**src/rtl/snax_simbacore_launch_pkg.sv**
```systemverilog
// Shared types for the SimbaCore job launcher: FSM states, the config-set struct,
// word positions inside the flat CSR vector and pack/unpack helpers.
package snax_simbacore_launch_pkg;

  localparam int unsigned REG_DATA_WIDTH = 32;
  localparam int unsigned CFG_WORDS      = 6;
  localparam int unsigned CFG_WIDTH      = REG_DATA_WIDTH * CFG_WORDS;

  localparam int unsigned W_MODE    = 0;
  localparam int unsigned W_SEQ_LEN = 1;
  localparam int unsigned W_D_MODEL = 2;
  localparam int unsigned W_DT_RANK = 3;
  localparam int unsigned W_D_INNER = 4;
  localparam int unsigned W_D_FINAL = 5;

  typedef logic [REG_DATA_WIDTH-1:0] reg_word_t;

  typedef enum logic [1:0] {
    IDLE,
    ISSUE,
    RUN
  } launch_state_e;

  typedef struct packed {
    reg_word_t mode;
    reg_word_t seq_len;
    reg_word_t d_model;
    reg_word_t dt_rank;
    reg_word_t d_inner;
    reg_word_t d_final;
  } simbacore_cfg_t;

  // Word 0 sits in the least significant bits of the flat CSR vector.
  function automatic simbacore_cfg_t unpack_cfg(input logic [CFG_WIDTH-1:0] flat);
    simbacore_cfg_t c;
    c.mode    = flat[W_MODE    * REG_DATA_WIDTH +: REG_DATA_WIDTH];
    c.seq_len = flat[W_SEQ_LEN * REG_DATA_WIDTH +: REG_DATA_WIDTH];
    c.d_model = flat[W_D_MODEL * REG_DATA_WIDTH +: REG_DATA_WIDTH];
    c.dt_rank = flat[W_DT_RANK * REG_DATA_WIDTH +: REG_DATA_WIDTH];
    c.d_inner = flat[W_D_INNER * REG_DATA_WIDTH +: REG_DATA_WIDTH];
    c.d_final = flat[W_D_FINAL * REG_DATA_WIDTH +: REG_DATA_WIDTH];
    return c;
  endfunction

  function automatic logic [CFG_WIDTH-1:0] pack_cfg(input simbacore_cfg_t c);
    logic [CFG_WIDTH-1:0] flat;
    flat = '0;
    flat[W_MODE    * REG_DATA_WIDTH +: REG_DATA_WIDTH] = c.mode;
    flat[W_SEQ_LEN * REG_DATA_WIDTH +: REG_DATA_WIDTH] = c.seq_len;
    flat[W_D_MODEL * REG_DATA_WIDTH +: REG_DATA_WIDTH] = c.d_model;
    flat[W_DT_RANK * REG_DATA_WIDTH +: REG_DATA_WIDTH] = c.dt_rank;
    flat[W_D_INNER * REG_DATA_WIDTH +: REG_DATA_WIDTH] = c.d_inner;
    flat[W_D_FINAL * REG_DATA_WIDTH +: REG_DATA_WIDTH] = c.d_final;
    return flat;
  endfunction

endpackage

```
**src/rtl/snax_simbacore_cfg_fifo.sv**
```systemverilog
// Register FIFO holding complete SimbaCore config sets; no fall-through, no bypass.
// Depth must be a power of two so the pointers wrap naturally.
module snax_simbacore_cfg_fifo
  import snax_simbacore_launch_pkg::*;
#(
  parameter int unsigned Depth = 2
) (
  input  logic                     clk,
  input  logic                     rst,
  input  logic                     push,
  input  logic                     pop,
  input  simbacore_cfg_t           wdata,
  output simbacore_cfg_t           rdata,
  output logic                     full,
  output logic                     empty,
  output logic [$clog2(Depth):0]   count
);

  localparam int unsigned PtrWidth = $clog2(Depth);
  localparam int unsigned CntWidth = PtrWidth + 1;

  simbacore_cfg_t      mem [Depth];
  logic [PtrWidth-1:0] wr_ptr;
  logic [PtrWidth-1:0] rd_ptr;
  logic                do_push;
  logic                do_pop;

  assign full    = (count == CntWidth'(Depth));
  assign empty   = (count == '0);
  assign do_push = push && !full;
  assign do_pop  = pop && !empty;
  assign rdata   = mem[rd_ptr];

  // NOTE: state registers use non-blocking assignments so every flop samples pre-edge values.
  always_ff @(posedge clk or posedge rst) begin
    if (rst) begin
      wr_ptr <= '0;
      rd_ptr <= '0;
      count  <= '0;
    end else begin
      if (do_push) wr_ptr <= wr_ptr + PtrWidth'(1);
      if (do_pop)  rd_ptr <= rd_ptr + PtrWidth'(1);
      unique case ({do_push, do_pop})
        2'b10:   count <= count + CntWidth'(1);
        2'b01:   count <= count - CntWidth'(1);
        default: count <= count;
      endcase
    end
  end

  // NOTE: storage is deliberately not reset; an entry is only read after count shows it was written.
  always_ff @(posedge clk) begin
    if (do_push) mem[wr_ptr] <= wdata;
  end

endmodule

```
**src/rtl/snax_simbacore_launch_ctrl.sv**
```systemverilog
// Queues CSR config sets and launches them on SimbaCore one job at a time.
// Define SNAX_SIMBACORE_LAUNCH_PERF_EN to build the per-job cycle counter.
module snax_simbacore_launch_ctrl
  import snax_simbacore_launch_pkg::*;
#(
  parameter int unsigned RegDataWidth = REG_DATA_WIDTH,
  parameter int unsigned CfgWords     = CFG_WORDS,
  parameter int unsigned ModeWidth    = 13,
  parameter int unsigned QueueDepth   = 2
) (
  input  logic                             clk_i,
  input  logic                             rst_i,
  input  logic [CfgWords*RegDataWidth-1:0] cfg_i,
  input  logic                             cfg_valid_i,
  output logic                             cfg_ready_o,
  output logic [CfgWords*RegDataWidth-1:0] core_cfg_o,
  output logic                             core_cfg_valid_o,
  input  logic                             core_cfg_ready_i,
  input  logic                             core_busy_i,
  output logic                             busy_o,
  output logic [$clog2(QueueDepth):0]      pending_o,
  output logic [RegDataWidth-1:0]          jobs_done_o,
  output logic [RegDataWidth-1:0]          last_cycles_o
);

  localparam reg_word_t MODE_MASK = reg_word_t'((64'd1 << ModeWidth) - 64'd1);

  launch_state_e           state;
  logic                    first;
  logic [RegDataWidth-1:0] jobs_done;
  simbacore_cfg_t          head;
  simbacore_cfg_t          issue_cfg;
  logic                    fifo_full;
  logic                    fifo_empty;
  logic                    accept;
  logic                    complete;

  assign accept   = (state == ISSUE) && core_cfg_ready_i;
  assign complete = (state == RUN) && !first && !core_busy_i;

  snax_simbacore_cfg_fifo #(
    .Depth (QueueDepth)
  ) u_cfg_fifo (
    .clk   (clk_i),
    .rst   (rst_i),
    .push  (cfg_valid_i),
    .pop   (accept),
    .wdata (unpack_cfg(cfg_i)),
    .rdata (head),
    .full  (fifo_full),
    .empty (fifo_empty),
    .count (pending_o)
  );

  // Data is only driven while issuing so the idle bus reads as zero.
  // NOTE: every variable assigned in always_comb gets a default first so no latch is inferred.
  always_comb begin
    issue_cfg      = head;
    issue_cfg.mode = head.mode & MODE_MASK;
    core_cfg_o     = '0;
    if (state == ISSUE) core_cfg_o = pack_cfg(issue_cfg);
  end

  assign core_cfg_valid_o = (state == ISSUE);
  assign cfg_ready_o      = !fifo_full;
  assign busy_o           = (state != IDLE) || !fifo_empty;
  assign jobs_done_o      = jobs_done;

  // SimbaCore may still show the previous job's busy in the first RUN cycle, hence the first flag.
  always_ff @(posedge clk_i or posedge rst_i) begin
    if (rst_i) begin
      state     <= IDLE;
      first     <= 1'b0;
      jobs_done <= '0;
    end else begin
      unique case (state)
        IDLE: begin
          if (!fifo_empty) state <= ISSUE;
        end
        ISSUE: begin
          if (core_cfg_ready_i) begin
            state <= RUN;
            first <= 1'b1;
          end
        end
        RUN: begin
          if (first) begin
            first <= 1'b0;
          end else if (!core_busy_i) begin
            jobs_done <= jobs_done + RegDataWidth'(1);
            state     <= fifo_empty ? IDLE : ISSUE;
          end
        end
        default: state <= IDLE;
      endcase
    end
  end

`ifdef SNAX_SIMBACORE_LAUNCH_PERF_EN
  logic [RegDataWidth-1:0] cycle_cnt;
  logic [RegDataWidth-1:0] cycle_next;
  logic [RegDataWidth-1:0] last_cycles;

  // Saturating increment: a runaway job reads as all-ones rather than wrapping to a small value.
  assign cycle_next = (cycle_cnt == {RegDataWidth{1'b1}}) ? cycle_cnt
                                                          : cycle_cnt + RegDataWidth'(1);

  always_ff @(posedge clk_i or posedge rst_i) begin
    if (rst_i) begin
      cycle_cnt   <= '0;
      last_cycles <= '0;
    end else begin
      if (accept) begin
        cycle_cnt <= '0;
      end else if (state == RUN) begin
        cycle_cnt <= cycle_next;
      end
      if (complete) last_cycles <= cycle_next;
    end
  end

  assign last_cycles_o = last_cycles;
`else
  assign last_cycles_o = '0;
`endif

endmodule

```
**config.mk**
```make
export PLATFORM = ihp-sg13g2
export DESIGN_NAME = snax_simbacore_launch_ctrl
export DESIGN_NICKNAME = d
export VERILOG_FILES = /design/src/rtl/snax_simbacore_launch_pkg.sv /design/src/rtl/snax_simbacore_cfg_fifo.sv /design/src/rtl/snax_simbacore_launch_ctrl.sv
export SDC_FILE = /design/constraint.sdc
export NUM_CORES = 1
export LEC_CHECK = 0
export ABC_AREA = 1
export BUFFER_PORTS_ARGS = -buffer_cell sg13g2_buf_2
export CAP_MARGIN = 5
export CORE_UTILIZATION = 49
export CTS_BUF_LIST = sg13g2_buf_16
export DETAILED_ROUTE_END_ITERATION = 16
export PLACE_DENSITY_LB_ADDON = 0.3
export SKIP_CTS_REPAIR_TIMING = 1
export SYNTH_ARGS = -nofsm -noshare
export SYNTH_HDL_FRONTEND = slang
export SYNTH_SLANG_ARGS = --single-unit
export TNS_END_PERCENT = 30
```
**constraint.sdc**
```tcl
create_clock -name clk_i -period 1.3 [get_ports clk_i]
set_input_delay 0.26 -clock clk_i [delete_from_list [all_inputs] [get_ports clk_i]]
set_output_delay 0.26 -clock clk_i [all_outputs]
set_load 0.02 [all_outputs]
```
==> flow_summary.json, run 1 <==
{
  "timing.final.setup_violations": 180,
  "track_usage_pct": 10.2,
  "yosys_warnings": 1,
  "rsz0062_at_grt": "true",
  "yosysSeqAreaShare_pct": 58.5,
  "start_util_pct": 49.7,
  "area_delta_synth_final_pct": 39.9,
  "critPathArrivalTime_ns": 1.23,
  "nets": 3253,
  "cpLargestDelayFamily": "buffers and inverters",
  "rrSetupSlack_ns": -0.10,
  "vdd_drop_max_v": 0.0395,
  "slew-limit-headroom_pct": 89.8,
  "syn_avg_cell_area_um2": 15.3,
  "critPathSlowestCell": "dfrbpq_2",
  "die_w_um": 291,
  "grt_pass1_vias": 16100,
  "nFillCells": 2965,
  "path_depth": 8,
  "cts-htree-levels": 3,
  "rr_startpoint": "state[0]",
  "grt_overflow": 0,
  "routed_via_density": 5.22,
  "fanout_violations": 0,
  "clkTransAtPathRegs_ns": 0.03,
  "cp_cell_sequence": "inv_4, nor2_2, buf_8, buf_4, buf_2, o21ai_1, a21oi_2, buf_2",
  "worstHoldPathType": "in2reg",
  "skew_ns": 0.00894,
  "placed_cell_area_um2": 40100,
  "setup_slack_ns": -0.188,
  "cp-endpoint": "core_cfg_o[59]",
  "ys_ff_latch": 385,
  "slowest_delay_ns": 0.19,
  "internal-power_mw": 38.8,
  "finalInstanceArea_um2": 45100,
  "drtIter0Drc": 935,
  "cp-startpoint": "state[0]",
  "antenna_found_initial": 0,
  "p_leak_nw": 1600,
  "reg2reg_depth": 12,
  "r2r_end": "jobs_done_o[26]",
  "status": "finished with violations",
  "postRouteAntennaNets": 0,
  "synth_ff_type": "dfrbpq_1",
  "cp.required_ns": 1.04,
  "die_area_um2": 84900,
  "cts_buffers": 58,
  "place_congestion": 0.575,
  "dp_slack_ns": -0.189,
  "n_tap_cell": 0,
  "root_buffer": "buf_16",
  "max_freq_ghz": 0.672,
  "io_pins": 458,
  "place_hpwl_um": 55100,
  "num_rows": 67,
  "final_util_pct": 69.6,
  "drt_wl_total_um": 70800,
  "clk_path_buf_depth": 3,
  "crit_fanout": 8,
  "p_sw_share_pct": 28.7,
  "ys_types": 27,
  "worstSetupPathType": "reg2out",
  "drv_slew": 0,
  "coreArea_um2": 64800,
  "fin_crit_ns": 1.49,
  "fin_crit_sh_pct": 114,
  "end_kind": "output port",
  "clk_latency_ns": 0.28,
  "cp_num_buf_inv": 5,
  "powerDensity_nw_per_um2": 1210,
  "routedWlPerCell_um": 23.1,
  "drive_gt1_share_pct": 23.8,
  "postSynthCellCount": 2102,
  "p_sw_mw": 15.6,
  "die_h_um": 291,
  "start_kind": "flop",
  "tightest_slew_ns": 0.256,
  "synth_area_um2": 32200,
  "pwr-share-clk_pct": 20.0,
  "drc": 0,
  "violations": "negative setup slack",
  "hold_viol_final": 0,
  "crit_top_cell": "buf_2",
  "drtPass1Iterations": 5,
  "grt_pass1_wl_um": 106000,
  "pwr-share-seq_pct": 45.6,
  "max-cap-violations": 0,
  "hold_ws_ns": 0.177,
  "grt_max_degree": 9,
  "diodes": 0,
  "cts.sinks": 385,
  "vias": 16000,
  "cts_tree": "built",
  "combPwrFrac_pct": 34.3,
  "port-buffer-count": 387
}
-- how the worst min path moves through the flow --
stage	startpoint	to	slack, ns	cells after the start
CTS	cfg_i[109]	u_cfg_fifo.mem[1][77]	0.13	3
floorplan	u_cfg_fifo.mem[0][0]	u_cfg_fifo.mem[0][0]	0.27	2
detailed placement	jobs_done_o[31]	jobs_done_o[31]	0.27	1
global route	cfg_i[79]	u_cfg_fifo.mem[1][111]	0.13	3
finish	cfg_i[109]	u_cfg_fifo.mem[1][77]	0.18	3
global placement	jobs_done_o[31]	jobs_done_o[31]	0.27	1
-- cells in the mapped netlist (3+ instances only) --
cell type  count  share of area, %
a21oi_1      187               5.3
buf_1        179               4.0
buf_2          8              0.23
dfrbpq_1     385                59
inv_1        376               6.4
nand2_1      364               8.2
nand2_2        4              0.14
nand3_1       11              0.31
nor2_1        17              0.38
nor2_2         3              0.10
nor2b_1        6              0.17
nor3_1         4              0.11
nor3_2         3              0.15
o21ai_1      521                15
xnor2_1       16              0.72
xor2_1         6              0.27
-- tightest hold or removal path, delay by kind of cell --
kind	cells	cell delay (ns)
buffers and inverters	2	0.10
AOI/OAI and AO/OA	1	0.06
-- cell families (layout without fill, tap and decap cells) --
logic type             Yosys count  in the layout  share of synthesized area, %
AO/OA/AOI/OAI                  709            709                          20.0
buffers and inverters          566           1132                          10.7
AND/OR/NAND/NOR                418            418                          9.76
flip-flops                     385            385                          58.5
XOR/XNOR                        22             22                         0.991
other                            2            397                        0.0450
-- registers in the layout (all words and copies together) (netlist names) --
register	cells
first	1
u_cfg_fifo.mem	346
u_cfg_fifo.rd_ptr	1
u_cfg_fifo.wr_ptr	1
u_cfg_fifo.count	2
jobs_done_o	32
state	2
-- placed cells by master (no fill, tap or decap), drive strengths merged, types with 11 or more instances in the layout --
| master | n |
|---|---|
| tielo | 51 |
| nand3 | 11 |
| tiehi | 346 |
| o21ai | 521 |
| xnor2 | 16 |
| nor2 | 20 |
| a21oi | 187 |
| dfrbpq | 385 |
| nand2 | 368 |
| inv | 379 |
| buf | 753 |
-- power by group through the flow --
stage	Clock, mW	Sequential, mW	Combinational, mW
floorplan	0	24.5	8.70
global placement	0	24.8	14.9
detailed placement	0	24.9	15.3
CTS	11.0	24.8	15.4
global route	11.5	25.2	20.4
finish	10.9	24.9	18.7
-- layout make-up --
class	count	area (µm²)	area share, %
sequential	385	18900	41.8
clock inverter	1	5.44	0.0121
inverter	378	2070	4.59
multi-input combinational	1149	10400	23.0
tie	397	2880	6.39
timing repair buffer	687	7920	17.6
clock buffer	66	2990	6.64
-- layer usage --
layer / wire, µm / vias to the layer above / GRT usage [%]
Metal5: 0 / - / 0
Metal4: 1720 / 0 / 0.197
Metal3: 28900 / 312 / 15.6
Metal2: 40100 / 7242 / 25.9
Metal1: - / 8440 / -
-- metrics by stage --
| stage | power [mW] | setup TNS, ns | cells |
|---|---|---|---|
| finish | 54.5 | -21.66 | 3063 |
| global route | 57.1 | -43.29 | 3063 |
| CTS | 51.2 | -52.52 | 3057 |
| detailed placement | 40.2 | -4.45 | 2990 |
| global placement | 39.7 | -0.172 | 2988 |
| floorplan | 33.2 | 0 | 2497 |
(Power assumes the default switching activity.)
==> run 2: changes to the inputs <==
--- a/config.mk
+++ b/config.mk
@@ -12,6 +12,7 @@
 export CTS_BUF_LIST = sg13g2_buf_16
 export DETAILED_ROUTE_END_ITERATION = 16
 export PLACE_DENSITY_LB_ADDON = 0.3
+export RECOVER_POWER = 25
 export SKIP_CTS_REPAIR_TIMING = 1
 export SYNTH_ARGS = -nofsm -noshare
 export SYNTH_HDL_FRONTEND = slang
==> run 2 against run 1 <==
  * The flow still finishes with violations (negative setup slack)
  * Hold slack unchanged
  * Clock skew about the same
  * Worst setup slack about the same
  * Design area about the same
  * Sequential power about the same
  * Critical path type unchanged
==> flow_summary.json, run 2 (synthesized netlist as in run 1, its figures left out) <==
{
  "grt_max_degree": 9,
  "drtIter0Drc": 946,
  "cts_buffers": 58,
  "nFillCells": 2966,
  "n_tap_cell": 0,
  "multi_input_area_um2": 10400,
  "p_leak_nw": 1600,
  "num_rows": 67,
  "place_hpwl_um": 55100,
  "p_total_mw": 54.5,
  "drv_slew": 0,
  "area_delta_synth_final_pct": 39.9,
  "crit_fanout": 8,
  "cpLargestDelayFamily": "buffers and inverters",
  "nets": 3253,
  "pwr-share-seq_pct": 45.6,
  "drtPass1Iterations": 5,
  "cts-htree-levels": 3,
  "place_congestion": 0.575,
  "skew_ns": 0.00888,
  "cts.sinks": 385,
  "start_util_pct": 49.7,
  "p_sw_share_pct": 28.7,
  "hold_ws_ns": 0.177,
  "port-buffer-count": 387,
  "hold_viol_final": 0,
  "fin_crit_ns": 1.49,
  "root_buffer": "buf_16",
  "clkTransAtPathRegs_ns": 0.03,
  "layout_common_cells": "521 x o21ai_1, 436 x buf_2, 383 x dfrbpq_1",
  "cts_tree": "built",
  "vdd_drop_max_v": 0.0395,
  "routed_via_density": 5.22,
  "grt_pass1_wl_um": 106000,
  "routedWlPerCell_um": 23.1,
  "slowest_delay_ns": 0.19,
  "cp_cell_sequence": "inv_4, nor2_2, buf_8, buf_4, buf_2, o21ai_1, a21oi_2, buf_2",
  "pwr-share-clk_pct": 20.0,
  "largest_reg_flops": 346,
  "combPwrFrac_pct": 34.3,
  "timing.final.setup_violations": 180,
  "coreArea_um2": 64800,
  "status": "finished with violations",
  "track_usage_pct": 10.2,
  "layout_commonest_cell": "o21ai_1",
  "postRouteAntennaNets": 0,
  "worstSetupPathType": "reg2out",
  "drt_wl_total_um": 70800,
  "wl_metal4_um": 1690,
  "wl_metal2_um": 40200,
  "end_kind": "output port",
  "tns_ns": -21.65,
  "critPathArrivalTime_ns": 1.23,
  "crit_top_cell": "buf_2",
  "grt_pass1_vias": 16100,
  "drc": 0,
  "p_sw_mw": 15.6,
  "max_freq_ghz": 0.672,
  "dr_wl_metal3_um": 28900,
  "clk_path_buf_depth": 3,
  "start_kind": "flop",
  "top_register": "u_cfg_fifo.mem",
  "grt_overflow": 0,
  "io_pins": 458,
  "die_area_um2": 84900,
  "worstHoldPathType": "in2reg",
  "diodes": 0,
  "rsz0062_at_grt": "true",
  "die_h_um": 291,
  "antenna_found_initial": 0,
  "fanout_violations": 0,
  "critPathSlowestCell": "dfrbpq_2",
  "cp.required_ns": 1.04,
  "vias": 16000,
  "cp_num_buf_inv": 5,
  "fin_crit_sh_pct": 114,
  "clk_latency_ns": 0.28,
  "die_w_um": 291,
  "drive_gt1_share_pct": 23.8,
  "tightest_slew_ns": 0.256,
  "internal-power_mw": 38.8,
  "max-cap-violations": 0,
  "slew-limit-headroom_pct": 89.8,
  "powerDensity_nw_per_um2": 1210,
  "regArea_um2": 18900,
  "violations": "negative setup slack",
  "setup_slack_ns": -0.188
}
## run 2: cell count changes in the layout (fill, tap and decap cells not counted)
cell | previous run | this run
buf_1 | 125 | 126
buf_8 | 78 | 77
inv_2 | 2 | 1
inv_1 | 375 | 376
## run 2: worst paths after layout
kind / startpoint / endpoint / slack [ns] / cells after the start
max: state[0] / core_cfg_o[59] / -0.19 / 8
min: cfg_i[109] / u_cfg_fifo.mem[1][77] / 0.18 / 3
max reg2reg: state[0] / jobs_done_o[26] / -0.10 / 12
min reg2reg: jobs_done_o[31] / jobs_done_o[31] / 0.28 / 1
max in group asynchronous: rst_i / u_cfg_fifo.count[1] / 0.55 / 4
min in group asynchronous: rst_i / jobs_done_o[7] / 0.42 / 3
## run 2: routing by layer
metal / share of wire, % / global-route usage [%]
Metal2: 57 / 25.9
Metal3: 41 / 15.6
Metal5: 0 / 0
Metal4: 2.4 / 0.197
## run 2: power by group through the flow
stage	Clock (mW)	Sequential (mW)	Combinational, mW
2_1_floorplan	0	24.5	8.70
3_3_place_gp	0	24.8	14.9
3_5_place_dp	0	24.9	15.3
4_1_cts	11.0	24.8	15.4
5_1_grt	11.5	25.2	20.4
6_report	10.9	24.9	18.7
## run 2: area by class of cell
type | instances | share of cell area, %
sequential | 385 | 41.8
multi-input combinational | 1149 | 23.0
timing repair buffer | 687 | 17.5
clock buffer | 66 | 6.64
tie | 397 | 6.39
inverter | 378 | 4.59
clock inverter | 1 | 0.0121
## run 2: through the flow
step / area [µm²] / std cells / utilization, % / worst slack [ns]
after detailed placement: 40100 / 2990 / 61.8 / -0.189
after global routing: 45100 / 3063 / 69.6 / -0.320
final: 45100 / 3063 / 69.6 / -0.188
after CTS: 43100 / 3057 / 66.5 / -0.536
after floorplan: 35100 / 2497 / - / 0.0212
after global placement: 40000 / 2988 / 61.8 / -0.0536
## run 2: worst register-to-register path, stage delays in order, from the launching register on
cell and delay [ns]:
dfrbpq_2 0.19, inv_4 0.03, buf_1 0.06, buf_2 0.09, nand2_2 0.07, nor2_2 0.08
nand2_2 0.06, nor2_2 0.06, nand4_1 0.13, nor3_2 0.24, buf_2 0.15, a21oi_1 0.07
nor2b_1 0.07
==> run 3: changes to the inputs <==
--- a/config.mk
+++ b/config.mk
@@ -8,7 +8,7 @@
 export ABC_AREA = 1
 export BUFFER_PORTS_ARGS = -buffer_cell sg13g2_buf_2
 export CAP_MARGIN = 5
-export CORE_UTILIZATION = 49
+export CORE_UTILIZATION = 54
 export CTS_BUF_LIST = sg13g2_buf_16
 export DETAILED_ROUTE_END_ITERATION = 16
 export PLACE_DENSITY_LB_ADDON = 0.3
==> constraint.sdc (replaced) <==
create_clock -name clk_i -period 1.6 [get_ports clk_i]
set_input_delay 0.32 -clock clk_i [delete_from_list [all_inputs] [get_ports clk_i]]
set_output_delay 0.32 -clock clk_i [all_outputs]
set_load 0.02 [all_outputs]
==> run 3 against run 2 <==
  * The run now ends clean
  * Clock power is 19% lower
  * Highest routed layer is now Metal5
  * Worst setup slack better by 0.22 ns
  * Die area decreased by 8.2%
  * Count of clock-buffer cells in the layout stayed put
  * Largest cell class unchanged
  * Sequential cell count stayed put
  * Register-to-register slack better by 0.28 ns
  * Critical path type unchanged
==> flow_summary.json, run 3 (synthesized netlist as in run 1, its figures left out) <==
{
  "start_util_pct": 54.6,
  "fanout_violations": 0,
  "die_area_um2": 78000,
  "skew_ns": 0.00995,
  "powerDensity_nw_per_um2": 978,
  "wl_metal2_um": 38700,
  "port-buffer-count": 387,
  "end_kind": "output port",
  "cts_buffers": 58,
  "place_hpwl_um": 54700,
  "place_congestion": 0.573,
  "placedCellCount": 2958,
  "cts_tree": "built",
  "grt_pass1_wl_um": 105000,
  "nets": 3219,
  "nFillCells": 2513,
  "root_buffer": "buf_16",
  "layout_commonest_cell": "o21ai_1",
  "setup_slack_ns": 0.0357,
  "postRouteAntennaNets": 0,
  "critPathArrivalTime_ns": 1.24,
  "p_total_mw": 42.8,
  "top_register": "u_cfg_fifo.mem",
  "drtIter0Drc": 806,
  "track_usage_pct": 11.1,
  "grt_pass1_vias": 15800,
  "timing.final.setup_violations": 0,
  "pwr-share-seq_pct": 47.3,
  "slew-limit-headroom_pct": 90.0,
  "dr_wl_metal3_um": 29100,
  "routedWlPerCell_um": 23.2,
  "instances_no_fill": 3029,
  "combPwrFrac_pct": 31.9,
  "multi_input_area_um2": 10200,
  "clkTransAtPathRegs_ns": 0.02,
  "vdd_drop_max_v": 0.0277,
  "largest_reg_flops": 346,
  "start_kind": "flop",
  "diodes": 0,
  "tightest_slew_ns": 0.250,
  "p_leak_nw": 1300,
  "area_delta_synth_final_pct": 35.7,
  "p_sw_share_pct": 29.1,
  "p_sw_mw": 12.5,
  "routed_via_density": 5.26,
  "regArea_um2": 18900,
  "wl_metal4_um": 2510,
  "clk_path_buf_depth": 3,
  "cp.required_ns": 1.28,
  "max-cap-violations": 0,
  "io_pins": 458,
  "vias": 15900,
  "grt_overflow": 0,
  "die_h_um": 279,
  "crit_fanout": 8,
  "drv_slew": 0,
  "die_w_um": 279,
  "clk_latency_ns": 0.28,
  "cts-htree-levels": 3,
  "layout_common_cells": "521 x o21ai_1, 405 x buf_2, 383 x dfrbpq_1",
  "num_rows": 64,
  "drtPass1Iterations": 5,
  "dp_slack_ns": 0.0466,
  "hold_viol_final": 0,
  "grt_max_degree": 9,
  "drive_gt1_share_pct": 20.7,
  "coreArea_um2": 59000,
  "status": "finished clean",
  "n_tap_cell": 0,
  "rsz0062_at_grt": "true",
  "drc": 0,
  "worstHoldPathType": "in2reg",
  "worstSetupPathType": "reg2out",
  "max_freq_ghz": 0.639,
  "cts.sinks": 385,
  "fin_crit_ns": 1.56,
  "fin_crit_sh_pct": 97.8,
  "drt_wl_total_um": 70400,
  "pwr-share-clk_pct": 20.8,
  "internal-power_mw": 30.3,
  "antenna_found_initial": 0
}
## run 3: power by group through the flow
stage,clock (mW),combinational (mW),sequential (mW)
finish,8.88,13.6,20.2
global route,9.29,14.9,20.5
CTS,8.95,12.0,20.2
detailed placement,0,11.9,20.3
floorplan,0,7.07,19.9
global placement,0,11.5,20.1
## run 3: per-layer routing
layer	up-vias	global-route usage [%]	share of wire, %
Metal5	-	0	0.047
Metal3	401	17.0	41
Metal1	8374	-	-
Metal4	4	0.403	3.6
Metal2	7168	28.1	55
## run 3: path summary, 6_finish.rpt
check / startpoint / to / slack [ns] / cells past startpoint
worst max-delay path: state[0] / core_cfg_o[187] / 0.04 / 9
worst min-delay path: cfg_i[10] / u_cfg_fifo.mem[1][170] / 0.24 / 3
worst max register to register: u_cfg_fifo.count[0] / u_cfg_fifo.mem[0][90] / 0.18 / 11
worst min register to register: jobs_done_o[31] / jobs_done_o[31] / 0.29 / 1
max in group asynchronous: rst_i / jobs_done_o[28] / 0.93 / 3
min in group asynchronous: rst_i / jobs_done_o[20] / 0.38 / 2
## run 3: worst max-delay path, cell delays in order, from the launching register on
cell	delay [ns]
dfrbpq_2	0.19
inv_4	0.03
nor2_2	0.08
buf_8	0.14
buf_16	0.09
buf_16	0.07
buf_1	0.06
o21ai_1	0.07
a21oi_2	0.12
buf_8	0.11
## run 3: layout make-up
class | count | area share [%]
clock buffers | 66 | 6.85
clock inverters | 1 | 0.0124
inverters | 378 | 4.73
multi-input cells | 1149 | 23.3
flip-flops and latches | 385 | 43.1
tie cells | 397 | 6.59
repair buffers | 653 | 15.3
## run 3: per-stage QoR
| stage | setup TNS [ns] | cell area (µm²) | hold slack (ns) | util (%) |
|---|---|---|---|---|
| floorplan | 0 | 35100 | 0.268 | - |
| global placement | 0 | 39500 | 0.272 | 66.9 |
| detailed placement | 0 | 39500 | 0.278 | 66.9 |
| CTS | -18.13 | 42500 | 0.190 | 72.0 |
| global route | -1.70 | 43700 | 0.195 | 74.1 |
| finish | 0 | 43700 | 0.236 | 74.1 |
